The PDK used here is ASAP7 with modified .lib files: the timing, capacitance and power values were changed, while the .lef, .gds and wire RC files are unchanged. All results below are for the modified .lib, and differ from what the original PDK gives.

<file path="src/rtl/gpio_bank.sv">
// gpio_bank: memory-mapped N-pin GPIO controller with per-pin direction, atomic
// set/clear/toggle of outputs and synchronised edge-detect level interrupt.
module gpio_bank #(
    parameter int          N_PINS      = 8,
    parameter logic [31:0] BASE_ADDR   = 32'h8000_0100,
    parameter int          SYNC_STAGES = 2
) (
    input  logic              CLK,
    input  logic              reset,
    input  logic              WE,
    input  logic [31:0]       A,
    input  logic [31:0]       WD,
    output logic [31:0]       RD,
    input  logic [N_PINS-1:0] gpio_in,
    output logic [N_PINS-1:0] gpio_out,
    output logic [N_PINS-1:0] gpio_oe,
    output logic              irq
);

    localparam logic [3:0] OFF_OUT  = 4'd0;
    localparam logic [3:0] OFF_DIR  = 4'd1;
    localparam logic [3:0] OFF_IN   = 4'd2;
    localparam logic [3:0] OFF_SET  = 4'd3;
    localparam logic [3:0] OFF_CLR  = 4'd4;
    localparam logic [3:0] OFF_TGL  = 4'd5;
    localparam logic [3:0] OFF_RISE = 4'd6;
    localparam logic [3:0] OFF_FALL = 4'd7;
    localparam logic [3:0] OFF_IRQ  = 4'd8;

    localparam logic [N_PINS-1:0] PINS_ZERO = {N_PINS{1'b0}};

    logic [N_PINS-1:0] out_r;
    logic [N_PINS-1:0] dir_r;
    logic [N_PINS-1:0] rise_en_r;
    logic [N_PINS-1:0] fall_en_r;
    logic [N_PINS-1:0] irq_stat_r;
    logic [N_PINS-1:0] prev_r;
    logic [SYNC_STAGES-1:0][N_PINS-1:0] sync_r;

    logic              hit_s;
    logic [3:0]        offset_s;
    logic [N_PINS-1:0] wd_s;
    logic [N_PINS-1:0] in_s;
    logic [N_PINS-1:0] rise_s;
    logic [N_PINS-1:0] fall_s;
    logic [N_PINS-1:0] out_nxt_s;
    logic [N_PINS-1:0] dir_nxt_s;
    logic [N_PINS-1:0] rise_en_nxt_s;
    logic [N_PINS-1:0] fall_en_nxt_s;
    logic [N_PINS-1:0] w1c_s;
    logic [N_PINS-1:0] irq_stat_nxt_s;
    logic              unused_s;

    assign hit_s    = (A[31:6] == BASE_ADDR[31:6]);
    assign offset_s = A[5:2];
    assign wd_s     = WD[N_PINS-1:0];
    assign unused_s = ^{A[1:0], WD};

    assign in_s   = sync_r[SYNC_STAGES-1];
    assign rise_s = in_s & ~prev_r & rise_en_r;
    assign fall_s = ~in_s & prev_r & fall_en_r;

    // A fresh edge must survive a same-cycle write-1-to-clear of its bit.
    assign irq_stat_nxt_s = (irq_stat_r & ~w1c_s) | rise_s | fall_s;

    assign gpio_out = out_r;
    assign gpio_oe  = dir_r;
    assign irq      = |irq_stat_r;

    // Bus write decode: next values of the software-visible registers.
    always_comb begin
        out_nxt_s     = out_r;
        dir_nxt_s     = dir_r;
        rise_en_nxt_s = rise_en_r;
        fall_en_nxt_s = fall_en_r;
        w1c_s         = PINS_ZERO;
        if (WE && hit_s) begin
            case (offset_s)
                OFF_OUT:  out_nxt_s     = wd_s;
                OFF_DIR:  dir_nxt_s     = wd_s;
                OFF_SET:  out_nxt_s     = out_r | wd_s;
                OFF_CLR:  out_nxt_s     = out_r & ~wd_s;
                OFF_TGL:  out_nxt_s     = out_r ^ wd_s;
                OFF_RISE: rise_en_nxt_s = wd_s;
                OFF_FALL: fall_en_nxt_s = wd_s;
                OFF_IRQ:  w1c_s         = wd_s;
                default:  w1c_s         = PINS_ZERO;
            endcase
        end else begin
            w1c_s = PINS_ZERO;
        end
    end

    // Read mux; write-only strobes and unmapped offsets read as zero.
    always_comb begin
        RD = 32'd0;
        if (hit_s) begin
            case (offset_s)
                OFF_OUT:  RD[N_PINS-1:0] = out_r;
                OFF_DIR:  RD[N_PINS-1:0] = dir_r;
                OFF_IN:   RD[N_PINS-1:0] = in_s;
                OFF_RISE: RD[N_PINS-1:0] = rise_en_r;
                OFF_FALL: RD[N_PINS-1:0] = fall_en_r;
                OFF_IRQ:  RD[N_PINS-1:0] = irq_stat_r;
                default:  RD = 32'd0;
            endcase
        end else begin
            RD = 32'd0;
        end
    end

    // Register, synchroniser and edge-history update.
    always_ff @(posedge CLK) begin
        if (reset) begin
            out_r      <= PINS_ZERO;
            dir_r      <= PINS_ZERO;
            rise_en_r  <= PINS_ZERO;
            fall_en_r  <= PINS_ZERO;
            irq_stat_r <= PINS_ZERO;
            prev_r     <= PINS_ZERO;
            sync_r     <= {(SYNC_STAGES*N_PINS){1'b0}};
        end else begin
            out_r      <= out_nxt_s;
            dir_r      <= dir_nxt_s;
            rise_en_r  <= rise_en_nxt_s;
            fall_en_r  <= fall_en_nxt_s;
            irq_stat_r <= irq_stat_nxt_s;
            prev_r     <= in_s;
            sync_r[0]  <= gpio_in;
            for (int i = 1; i < SYNC_STAGES; i++) begin
                sync_r[i] <= sync_r[i-1];
            end
        end
    end

endmodule

</file>
<file path="config.mk">
export PLATFORM = asap7
export DESIGN_NAME = gpio_bank
export DESIGN_NICKNAME = d
export VERILOG_FILES = /design/src/rtl/gpio_bank.sv
export SDC_FILE = /design/constraint.sdc
export NUM_CORES = 1
export LEC_CHECK = 0
export ABC_AREA = 1
export ABC_CLOCK_PERIOD_IN_PS = 433
export BC_NLDM_LIB_FILES = /design/modified/asap7sc7p5t_AO_RVT_FF_nldm_211120.lib /design/modified/asap7sc7p5t_INVBUF_RVT_FF_nldm_220122.lib /design/modified/asap7sc7p5t_OA_RVT_FF_nldm_211120.lib /design/modified/asap7sc7p5t_SIMPLE_RVT_FF_nldm_211120.lib /design/modified/asap7sc7p5t_SEQ_RVT_FF_nldm_220123.lib
export BUFFER_PORTS_ARGS = -buffer_cell BUFx2_ASAP7_75t_R
export CAP_MARGIN = 20
export CELL_PAD_IN_SITES_DETAIL_PLACEMENT = 0
export CELL_PAD_IN_SITES_GLOBAL_PLACEMENT = 1
export CORE_ASPECT_RATIO = 1.25
export CORE_MARGIN = 0.5
export CORE_UTILIZATION = 44
export CORNER = BC
export DETAILED_ROUTE_END_ITERATION = 6
export MAX_ROUTING_LAYER = M5
export PLACE_DENSITY = 0.86
export SKIP_CTS_REPAIR_TIMING = 1
export SLEW_MARGIN = 5
export SYNTH_ARGS = -nofsm -noshare
export SYNTH_HDL_FRONTEND = slang
export SYNTH_SLANG_ARGS = --single-unit
</file>
<file path="constraint.sdc">
# times in ps, capacitances in fF
create_clock -name CLK -period 433 [get_ports CLK]
set_clock_uncertainty 5 [all_clocks]
set_input_delay 64.95 -clock CLK [delete_from_list [all_inputs] [get_ports CLK]]
set_output_delay 64.95 -clock CLK [all_outputs]
set_load 5 [all_outputs]
</file>
<file path="asap7_excerpts/config.mk">
# Excerpt of asap7/config.mk
# A value set with ?= is a default, which the design's own settings replace.
export DONT_USE_CELLS          = *x1p*_ASAP7* *xp*_ASAP7*
export DONT_USE_CELLS          += SDF* ICG*
export IO_PLACER_H             ?= M4
export IO_PLACER_V             ?= M5
export PLACE_DENSITY ?= 0.60
export MIN_ROUTING_LAYER       ?= M2
export MIN_CLK_ROUTING_LAYER   ?= M4
export MAX_ROUTING_LAYER       ?= M7
</file>
<file path="asap7_excerpts/tech.lef">
# Excerpt of asap7/lef/asap7_tech_1x_201209.lef
LAYER M1
  TYPE ROUTING ;
  DIRECTION VERTICAL ;
  PITCH 0.036 ;
  WIDTH 0.018 ;
END M1
LAYER M2
  TYPE ROUTING ;
  DIRECTION HORIZONTAL ;
  WIDTH 0.018 ;
  PITCH 0.045 0.036 ;
END M2
LAYER M3
  TYPE ROUTING ;
  DIRECTION VERTICAL ;
  PITCH 0.036 ;
  WIDTH 0.018 ;
END M3
LAYER M4
  TYPE ROUTING ;
  DIRECTION HORIZONTAL ;
  PITCH 0.048 ;
  WIDTH 0.024 ;
END M4
LAYER M5
  TYPE ROUTING ;
  DIRECTION VERTICAL ;
  PITCH 0.048 ;
  WIDTH 0.024 ;
END M5
LAYER M6
  TYPE ROUTING ;
  DIRECTION HORIZONTAL ;
  PITCH 0.064 ;
  WIDTH 0.032 ;
END M6
LAYER M7
  TYPE ROUTING ;
  DIRECTION VERTICAL ;
  PITCH 0.064 ;
  WIDTH 0.032 ;
  TYPE ROUTING ;
  DIRECTION VERTICAL ;
END M7
# Excerpt of asap7/lef/asap7sc7p5t_28_R_1x_220121a.lef
SITE asap7sc7p5t
  CLASS CORE ;
  SIZE 0.054 BY 0.270 ;
END asap7sc7p5t
</file>
<file path="asap7_excerpts/setRC.tcl">
# Excerpt of asap7/setRC.tcl
# Resistance in kohm and capacitance in fF, per um of wire. Final timing uses extracted values instead.
set_layer_rc -layer M2 -resistance 4.62311E-02 -capacitance 1.84542E-01
set_layer_rc -layer M3 -resistance 3.63251E-02 -capacitance 1.53955E-01
set_layer_rc -layer M4 -resistance 2.03083E-02 -capacitance 1.89434E-01
set_layer_rc -layer M5 -resistance 1.93005E-02 -capacitance 1.71593E-01
set_layer_rc -layer M6 -resistance 1.18619E-02 -capacitance 1.76146E-01
set_layer_rc -layer M7 -resistance 1.25311E-02 -capacitance 1.47030E-01
set_wire_rc -signal -resistance 3.23151E-02 -capacitance 1.73323E-01
set_wire_rc -clock -resistance 5.13971E-02 -capacitance 1.44549E-01
</file>
<file path="asap7_excerpts/modified/cells.lib">
/* modified .lib (not the original values) */
/* An excerpt, not the whole library; the values are the modified ones that the flow read. It holds,
   for a selection of cell families, the type with the most instances after synthesis. It also
   covers part of the worst setup path after layout. Some of that path's arcs have their delay
   table, with only the index points near the path's slews and loads. Where several tables fit an
   arc's edges, the slowest sets its delay; tables that set no delay on this path are left out. The
   other tables are samples, cut to their first index points. All files have the units and
   conditions of the first. Everything else is left out. */
/* /design/modified/asap7sc7p5t_AO_RVT_FF_nldm_211120.lib (modified) */
library (asap7sc7p5t_AO_RVT_FF_nldm_211120) {
  delay_model : table_lookup;
  capacitive_load_unit (1,ff);
  leakage_power_unit : "1pW";
  time_unit : "1ps";
  voltage_unit : "1V";
  input_threshold_pct_fall : 50;
  input_threshold_pct_rise : 50;
  nom_voltage : 0.77;
  output_threshold_pct_fall : 50;
  output_threshold_pct_rise : 50;
  slew_lower_threshold_pct_fall : 10;
  slew_lower_threshold_pct_rise : 10;
  slew_upper_threshold_pct_fall : 90;
  slew_upper_threshold_pct_rise : 90;
  lu_table_template (delay_template_7x7_x1) {
    variable_1 : input_net_transition;
    variable_2 : total_output_net_capacitance;
  }
  power_lut_template (power_template_7x7_x1) {
    variable_1 : input_transition_time;
    variable_2 : total_output_net_capacitance;
  }
  cell (AOI21x1_ASAP7_75t_R) {
    area : 0.11664;
    leakage_power () {
      value : 52.5152;
    }
    pin (Y) {
      direction : output;
      function : "(!A1 * !B) + (!A2 * !B)";
      max_capacitance : 23.04;
      internal_power () {
        related_pin : "B";
        when : "(!A1 * !A2)";
        rise_power (power_template_7x7_x1) {
          index_1 ("5, 10, 20");
          index_2 ("0.36, 0.72");
          values ( \
            "0.448224, 0.454823", \
            "0.440681, 0.444342", \
            "0.446539, 0.447849" \
          );
        }
      }
    }
    pin (A1) {
      direction : input;
      capacitance : 0.967036;
    }
    pin (A2) {
      direction : input;
      capacitance : 0.850021;
    }
    pin (B) {
      direction : input;
      capacitance : 0.968464;
    }
  }
  cell (AOI22x1_ASAP7_75t_R) {
    area : 0.1458;
    pin (Y) {
      direction : output;
      function : "(!A1 * !B1) + (!A1 * !B2) + (!A2 * !B1) + (!A2 * !B2)";
      max_capacitance : 46.08;
      timing () {
        related_pin : "B1";
        timing_sense : negative_unate;
        timing_type : combinational;
        when : "(!A1 * A2 * B2)";
        cell_rise (delay_template_7x7_x1) {
          index_1 ("80, 160, 320");
          index_2 ("0.72, 1.44, 2.88");
          values ( \
            "29.0016, 33.4509, 41.0964", \
            "38.4968, 44.0559, 53.7754", \
            "53.4149, 60.4791, 72.9115" \
          );
        }
      }
    }
    pin (A1) {
      direction : input;
      capacitance : 0.93515;
    }
    pin (A2) {
      direction : input;
      capacitance : 1.04127;
    }
    pin (B1) {
      direction : input;
      capacitance : 0.860488;
    }
    pin (B2) {
      direction : input;
      capacitance : 0.973877;
    }
  }
}
/* /design/modified/asap7sc7p5t_INVBUF_RVT_FF_nldm_220122.lib (modified) */
library (asap7sc7p5t_INVBUF_RVT_FF_nldm_211120) {
  lu_table_template (delay_template_7x7_x1) {
    variable_1 : input_net_transition;
    variable_2 : total_output_net_capacitance;
  }
  cell (BUFx2_ASAP7_75t_R) {
    area : 0.0729;
    leakage_power () {
      value : 66.1037;
    }
    pin (Y) {
      direction : output;
      function : "A";
      max_capacitance : 92.16;
      timing () {
        related_pin : "A";
        timing_sense : positive_unate;
        timing_type : combinational;
        cell_fall (delay_template_7x7_x1) {
          index_1 ("10, 20, 40, 80");
          index_2 ("1.44, 2.88, 5.76, 11.52");
          values ( \
            "18.4906, 21.2115, 25.8685, 34.4046", \
            "22.3351, 25.0667, 29.727, 38.2112", \
            "28.1831, 31.0739, 35.8931, 44.4887", \
            "36.3269, 39.4435, 44.3955, 53.2291" \
          );
        }
      }
    }
    pin (A) {
      direction : input;
      capacitance : 0.54819;
    }
  }
  cell (INVx1_ASAP7_75t_R) {
    area : 0.04374;
    leakage_power () {
      value : 15.6558;
    }
    pin (Y) {
      direction : output;
      function : "!A";
      max_capacitance : 46.08;
      timing () {
        related_pin : "A";
        timing_sense : negative_unate;
        timing_type : combinational;
        cell_fall (delay_template_7x7_x1) {
          index_1 ("20, 40");
          index_2 ("2.88, 5.76, 11.52");
          values ( \
            "21.1076, 31.2363, 50.62", \
            "27.4806, 40.0574, 60.1331" \
          );
        }
      }
    }
    pin (A) {
      direction : input;
      capacitance : 0.64953;
    }
  }
}
/* /design/modified/asap7sc7p5t_OA_RVT_FF_nldm_211120.lib (modified) */
library (asap7sc7p5t_OA_RVT_FF_nldm_211120) {
  lu_table_template (delay_template_7x7_x1) {
    variable_1 : input_net_transition;
    variable_2 : total_output_net_capacitance;
  }
  cell (OAI21x1_ASAP7_75t_R) {
    area : 0.11664;
    leakage_power () {
      value : 53.1133;
    }
    pin (Y) {
      direction : output;
      function : "(!A1 * !A2) + (!B)";
      max_capacitance : 46.08;
      timing () {
        related_pin : "A1";
        timing_sense : negative_unate;
        timing_type : combinational;
        cell_rise (delay_template_7x7_x1) {
          index_1 ("5, 10, 20");
          index_2 ("0.72, 1.44");
          values ( \
            "12.7322, 15.9319", \
            "15.2463, 18.3957", \
            "19.442, 23.3374" \
          );
        }
      }
    }
    pin (A1) {
      direction : input;
      capacitance : 1.16486;
    }
    pin (A2) {
      direction : input;
      capacitance : 1.01418;
    }
    pin (B) {
      direction : input;
      capacitance : 1.29616;
    }
  }
}
/* /design/modified/asap7sc7p5t_SIMPLE_RVT_FF_nldm_211120.lib (modified) */
library (asap7sc7p5t_SIMPLE_RVT_FF_nldm_250407) {
  lu_table_template (delay_template_7x7) {
    variable_1 : input_net_transition;
    variable_2 : total_output_net_capacitance;
  }
  power_lut_template (power_template_7x7) {
    variable_1 : input_transition_time;
    variable_2 : total_output_net_capacitance;
  }
  cell (AND2x2_ASAP7_75t_R) {
    area : 0.08748;
    cell_leakage_power : 42.9531;
    leakage_power () {
      value : 42.9531;
    }
    pin (Y) {
      direction : output;
      function : "(A * B)";
      max_capacitance : 92.16;
    }
    pin (A) {
      direction : input;
      capacitance : 0.469387;
    }
    pin (B) {
      direction : input;
      capacitance : 0.478919;
    }
  }
  cell (AND3x1_ASAP7_75t_R) {
    area : 0.08748;
    pin (Y) {
      direction : output;
      function : "(A * B * C)";
      max_capacitance : 46.08;
      timing () {
        related_pin : "B";
        timing_sense : positive_unate;
        timing_type : combinational;
        cell_rise (delay_template_7x7) {
          index_1 ("20, 40");
          index_2 ("0.72, 1.44");
          values ( \
            "20.1667, 22.8564", \
            "22.9479, 25.7102" \
          );
        }
      }
    }
    pin (A) {
      direction : input;
      capacitance : 0.542257;
    }
    pin (B) {
      direction : input;
      capacitance : 0.508331;
    }
    pin (C) {
      direction : input;
      capacitance : 0.535696;
    }
  }
  cell (NAND2x1_ASAP7_75t_R) {
    area : 0.08748;
    cell_leakage_power : 51.116;
    leakage_power () {
      value : 51.116;
    }
    pin (Y) {
      direction : output;
      function : "(!A) + (!B)";
      max_capacitance : 46.08;
      timing () {
        related_pin : "B";
        timing_sense : negative_unate;
        timing_type : combinational;
        cell_rise (delay_template_7x7) {
          index_1 ("10, 20, 40");
          index_2 ("1.44, 2.88");
          values ( \
            "13.9821, 19.5852", \
            "18.1044, 24.3434", \
            "23.9559, 32.1464" \
          );
        }
      }
      internal_power () {
        related_pin : "B";
        rise_power (power_template_7x7) {
          index_1 ("5, 10, 20");
          index_2 ("0.72, 1.44, 2.88");
          values ( \
            "0.246042, 0.269004, 0.290013", \
            "0.224405, 0.244327, 0.267498", \
            "0.216756, 0.228674, 0.244662" \
          );
        }
      }
    }
    pin (A) {
      direction : input;
      capacitance : 1.04661;
    }
    pin (B) {
      direction : input;
      capacitance : 1.04813;
    }
  }
  cell (NOR2x1_ASAP7_75t_R) {
    area : 0.08748;
    cell_leakage_power : 20.6428;
    leakage_power () {
      value : 20.6428;
    }
    pin (Y) {
      direction : output;
      function : "(!A * !B)";
      max_capacitance : 46.08;
      timing () {
        related_pin : "B";
        timing_sense : negative_unate;
        timing_type : combinational;
        cell_fall (delay_template_7x7) {
          index_1 ("5, 10, 20, 40, 80");
          index_2 ("0.72, 1.44, 2.88");
          values ( \
            "8.76218, 11.5337, 16.8127", \
            "10.7825, 13.7899, 19.1204", \
            "13.3916, 17.3683, 23.7277", \
            "16.8966, 22.0657, 30.4112", \
            "21.5334, 28.3342, 39.3051" \
          );
        }
      }
    }
    pin (A) {
      direction : input;
      capacitance : 0.958707;
    }
    pin (B) {
      direction : input;
      capacitance : 0.971687;
    }
  }
  cell (TIELOx1_ASAP7_75t_R) {
    area : 0.04374;
    cell_leakage_power : 0.959251;
    leakage_power () {
      value : 0.959251;
    }
    pin (L) {
      direction : output;
      function : "0";
    }
  }
}
/* /design/modified/asap7sc7p5t_SEQ_RVT_FF_nldm_220123.lib (modified) */
library (asap7sc7p5t_SEQ_RVT_FF_nldm_220123) {
  lu_table_template (delay_template_7x7) {
    variable_1 : input_net_transition;
    variable_2 : total_output_net_capacitance;
  }
  power_lut_template (passive_power_template_7x1) {
    variable_1 : input_transition_time;
  }
  cell (DFFHQNx1_ASAP7_75t_R) {
    area : 0.2916;
    leakage_power () {
      value : 82.8839;
    }
    pin (QN) {
      direction : output;
      function : "IQN";
      max_capacitance : 46.08;
      timing () {
        related_pin : "CLK";
        timing_sense : non_unate;
        timing_type : rising_edge;
        cell_rise (delay_template_7x7) {
          index_1 ("5, 10");
          index_2 ("0.72, 1.44");
          values ( \
            "49.9573, 54.8876", \
            "52.2851, 57.1566" \
          );
        }
      }
    }
    pin (CLK) {
      direction : input;
      capacitance : 0.365407;
      internal_power () {
        when : "(!D * !QN)";
        fall_power (passive_power_template_7x1) {
          index_1 ("5, 10, 20");
          values ( \
            "0.992716, 0.984703, 0.977571" \
          );
        }
      }
    }
    pin (D) {
      direction : input;
      capacitance : 0.434945;
    }
    ff (IQN,IQNN) {
      clocked_on : "CLK";
      next_state : "!D";
    }
  }
}
</file>
(results with the modified .lib)
# --- Use of the excerpt's cells after synthesis ---
synth_cells_by_type:
  columns: ["lib_cell", "count", "area_um2"]
  rows:
  - ["INVx1", 90, 3.937]
  - ["AOI21x1", 79, 9.215]
  - ["DFFHQNx1", 64, 18.662]
  - ["NAND2x1", 51, 4.461]
  - ["BUFx2", 48, 3.499]
  - ["NOR2x1", 44, 3.849]
  - ["AND2x2", 35, 3.062]
  - ["AOI22x1", 25, 3.645]
  - ["AND3x1", 18, 1.575]
  - ["OAI21x1", 8, 0.933]
  - ["TIELOx1", 1, 0.044]
  - ["other types (11)", 40, 4.228]
  - ["total", 503, 57.110]

# --- Slew, load and delay along the final worst setup path ---
# Loads are pin plus wire capacitance. Wire resistance can move a delay away from a plain table lookup.
layout_launch:
  path_type: "input to output"
  port_arrival_ps: 65.0
layout_path_arcs:
  columns: ["lib_cell", "arc", "edges", "input_wire_delay_ps", "in_slew_ps", "load_cap_fF", "arc_delay_ps"]
  rows:
  - ["BUFx2", "A->Y", "rise->rise", 0.0, 0.1, 9.44, 27.0]
  - ["NOR2x1", "B->Y", "rise->fall", 1.4, 40.3, 1.73, 23.8]
  - ["NAND2x1", "B->Y", "fall->rise", 0.1, 27.8, 2.24, 24.2]
  - ["INVx1", "A->Y", "rise->fall", 0.2, 30.1, 9.71, 48.5]
  - ["AOI22x1", "B1->Y", "fall->rise", 0.5, 80.1, 1.05, 31.1]
  - ["AND3x1", "B->Y", "rise->rise", 0.1, 35.2, 1.36, 24.6]
  - ["NOR2x1", "B->Y", "rise->fall", 0.2, 13.9, 0.68, 11.6]
  - ["BUFx2", "A->Y", "fall->fall", 0.1, 32.6, 5.26, 32.5]
layout_path_end:
  arrival_time_ps: 291.4
  required_ps: 363.1
  setup_slack_ps: 71.7

(results with the modified .lib)
==> out/summary.txt <==
worst-path maximum fanout: 12
final worst path period share: 0.834
Chip Height: 13.7 um
Reg-to-Reg End: gpio_out[4]
average wire per standard cell: 1.61 um
worst-path cell chain: BUFx2, NOR2x1, NAND2x1, INVx1, AOI22x1, AND3x1, NOR2x1, BUFx2
r2r startpoint: gpio_out[4]
Seq/Total Area, Yosys: 0.327
crit path launch: A[2]
cells after synthesis: 503
Placeable Area: 128 um^2
crit path to: RD[7]
unrepaired setup endpoints after global routing: false
power per standard cell area: 9400 nW/um^2
PnR worst setup slack: 71.7 ps
CP Class: in2out
Crit path depth: 8
relative slew slack: 0.591
Synth Cell Area: 57.1 um^2
largest net degree at the start of global routing: 26
clock root buffer: BUFx4
commonest non-fill, non-tap cell in the layout: INVx1
Max-cap violations: 0
status: finished clean
P_leak: 22.6 nW
DRT antenna net count: 0
residual DRC count: 0
drt via density: 5.96
post-route setup TNS: 0 ps
post-DP HPWL: 806 um
max incr delay on CP: 49 ps
Initial DRC Count: 89
Avg Cell Area, Syn: 0.114 um^2
Reg2Reg Depth: 4
DR pass1 iterations: 2
Yosys reg bits: 64
total clock sinks: 64
RePlAce Congestion: 0.570
minimum clock period: 361 ps
Bufs and invs on worst path: 3
H-tree depth: 3
CP max stage cell: INVx1
fraction of layout cells with a size suffix above 1: 0.243
CTS tree: done
Max Fclk: 2.77 GHz
endpoint type of the worst setup path: output pin
initial core utilization: 0.446
Critical Path AT: 291 ps
Hold/Removal Path Class: in2reg
die area: 154 um^2
R2R Setup Slk: 275 ps
Final Non-Filler Cells: 657
Finish-stage setup viols: 0
Clk pin slew, worst setup/hold paths: 17 ps
IO Port Bufs: 73
vias in the first global route: 3982
DP Worst Slack: 74.0 ps
CTS Buf Count: 9
Overflow after GRT: 0
Cells after DPL: 642
later-pin clock latency in the skew report: 56 ps
Pins Over Slew Limit: 0
Vias: 3914
total track usage: 0.115
first-pass GRT wire length: 1730 um
Die X: 11.2 um
Top delay family on crit path: buffers and inverters
site row count: 47
Worst Tran Pin Value: 131 ps
area grow syn2layout: 12.4%
highest-count cells in the layout ignoring fill and taps: 90 x INVx1, 79 x AOI21x1, 73 x BUFx2, 64 x DFFHQNx1, 51 x NAND2x1
Clock Tree Buf Depth: 2
Fin. Hold Viols: 0
hold_sp: gpio_in[4]
I/O Pins: 124
Worst IR Drop VDD: 3480 uV
nets: 634
Synth cell types: 22
Synth warnings: 1
CP Launch Type: input pin
critical path required time: 363 ps
Antenna Cells: 0
drt total wl: 1060 um
## synthesized netlist by cell type, drive strengths merged
cell	instances	area, um^2
AND2	37	3.35
AND3	18	1.57
AND4	6	0.612
AO21	16	1.40
AOI21	79	9.21
AOI22	25	3.65
BUF	55	4.34
DFFHQN	64	18.7
INV	93	4.13
NAND2	52	4.61
NAND3	1	0.160
NOR2	48	4.43
OAI21	8	0.933
TIELO	1	0.0437
## where the power goes
group          switching [mW]  internal, mW  leakage [nW]
logic                  0.0347        0.0271          15.6
clock network          0.0665         0.164          1.20
registers             0.00356         0.308          5.77
## per-layer routing
layer | up-vias | track usage | wire, um
M1 | 1634 | - | -
M2 | 2044 | 0.186 | 393
M3 | 184 | 0.187 | 556
M4 | 52 | 0.0250 | 70
M5 | 0 | 0.0316 | 35
M6 | 0 | - | 0
M7 | - | - | 0
## how the worst min path moves through the flow
stage	endpoint	slack [ps]	cells after the start
after detailed placement	in_s[0]	45	1
after CTS	sync_r[0]	9	2
after floorplan	in_s[0]	45	1
after global routing	sync_r[4]	7	2
after global placement	in_s[0]	45	1
final	sync_r[4]	11	2
## metrics by stage
stage,hold WS [ps],instance area (um^2),utilization,total power [mW]
3_5_place_dp,45.4,62.2,0.486,0.384
2_1_floorplan,44.8,58.1,-,0.374
5_1_grt,6.70,64.2,0.501,0.614
4_1_cts,9.08,64.2,0.501,0.605
6_report,10.6,64.2,0.501,0.603
3_3_place_gp,45.2,62.2,0.486,0.384
## cells by family after synthesis
kind of cell / count (synthesis) / synth area share
buffers and inverters: 148 / 0.148
AND/OR/NAND/NOR: 162 / 0.258
AO/OA/AOI/OAI: 128 / 0.266
other: 1 / 0.000766
flip-flops: 64 / 0.327
## sequential cells by signal, summed over array words and instances, names as in the netlist
name and cells:
prev_r 8, in_s 8, gpio_oe 8, fall_en_r 8, sync_r 8, irq_stat_r 8, gpio_out 8, rise_en_r 8
## cell type report
type                            count  area, um^2
Inverter                           93        4.13
Clock inverter                      1      0.0875
Tie cell                           24        1.05
Multi-Input combinational cell    290        29.9
Tap cell                           94        2.74
Clock buffer                       14        1.85
Fill cell                         723        64.0
Timing Repair Buffer               77        5.73
Sequential cell                    64        18.7
No activity file was read; power rests on OpenSTA's default activity.
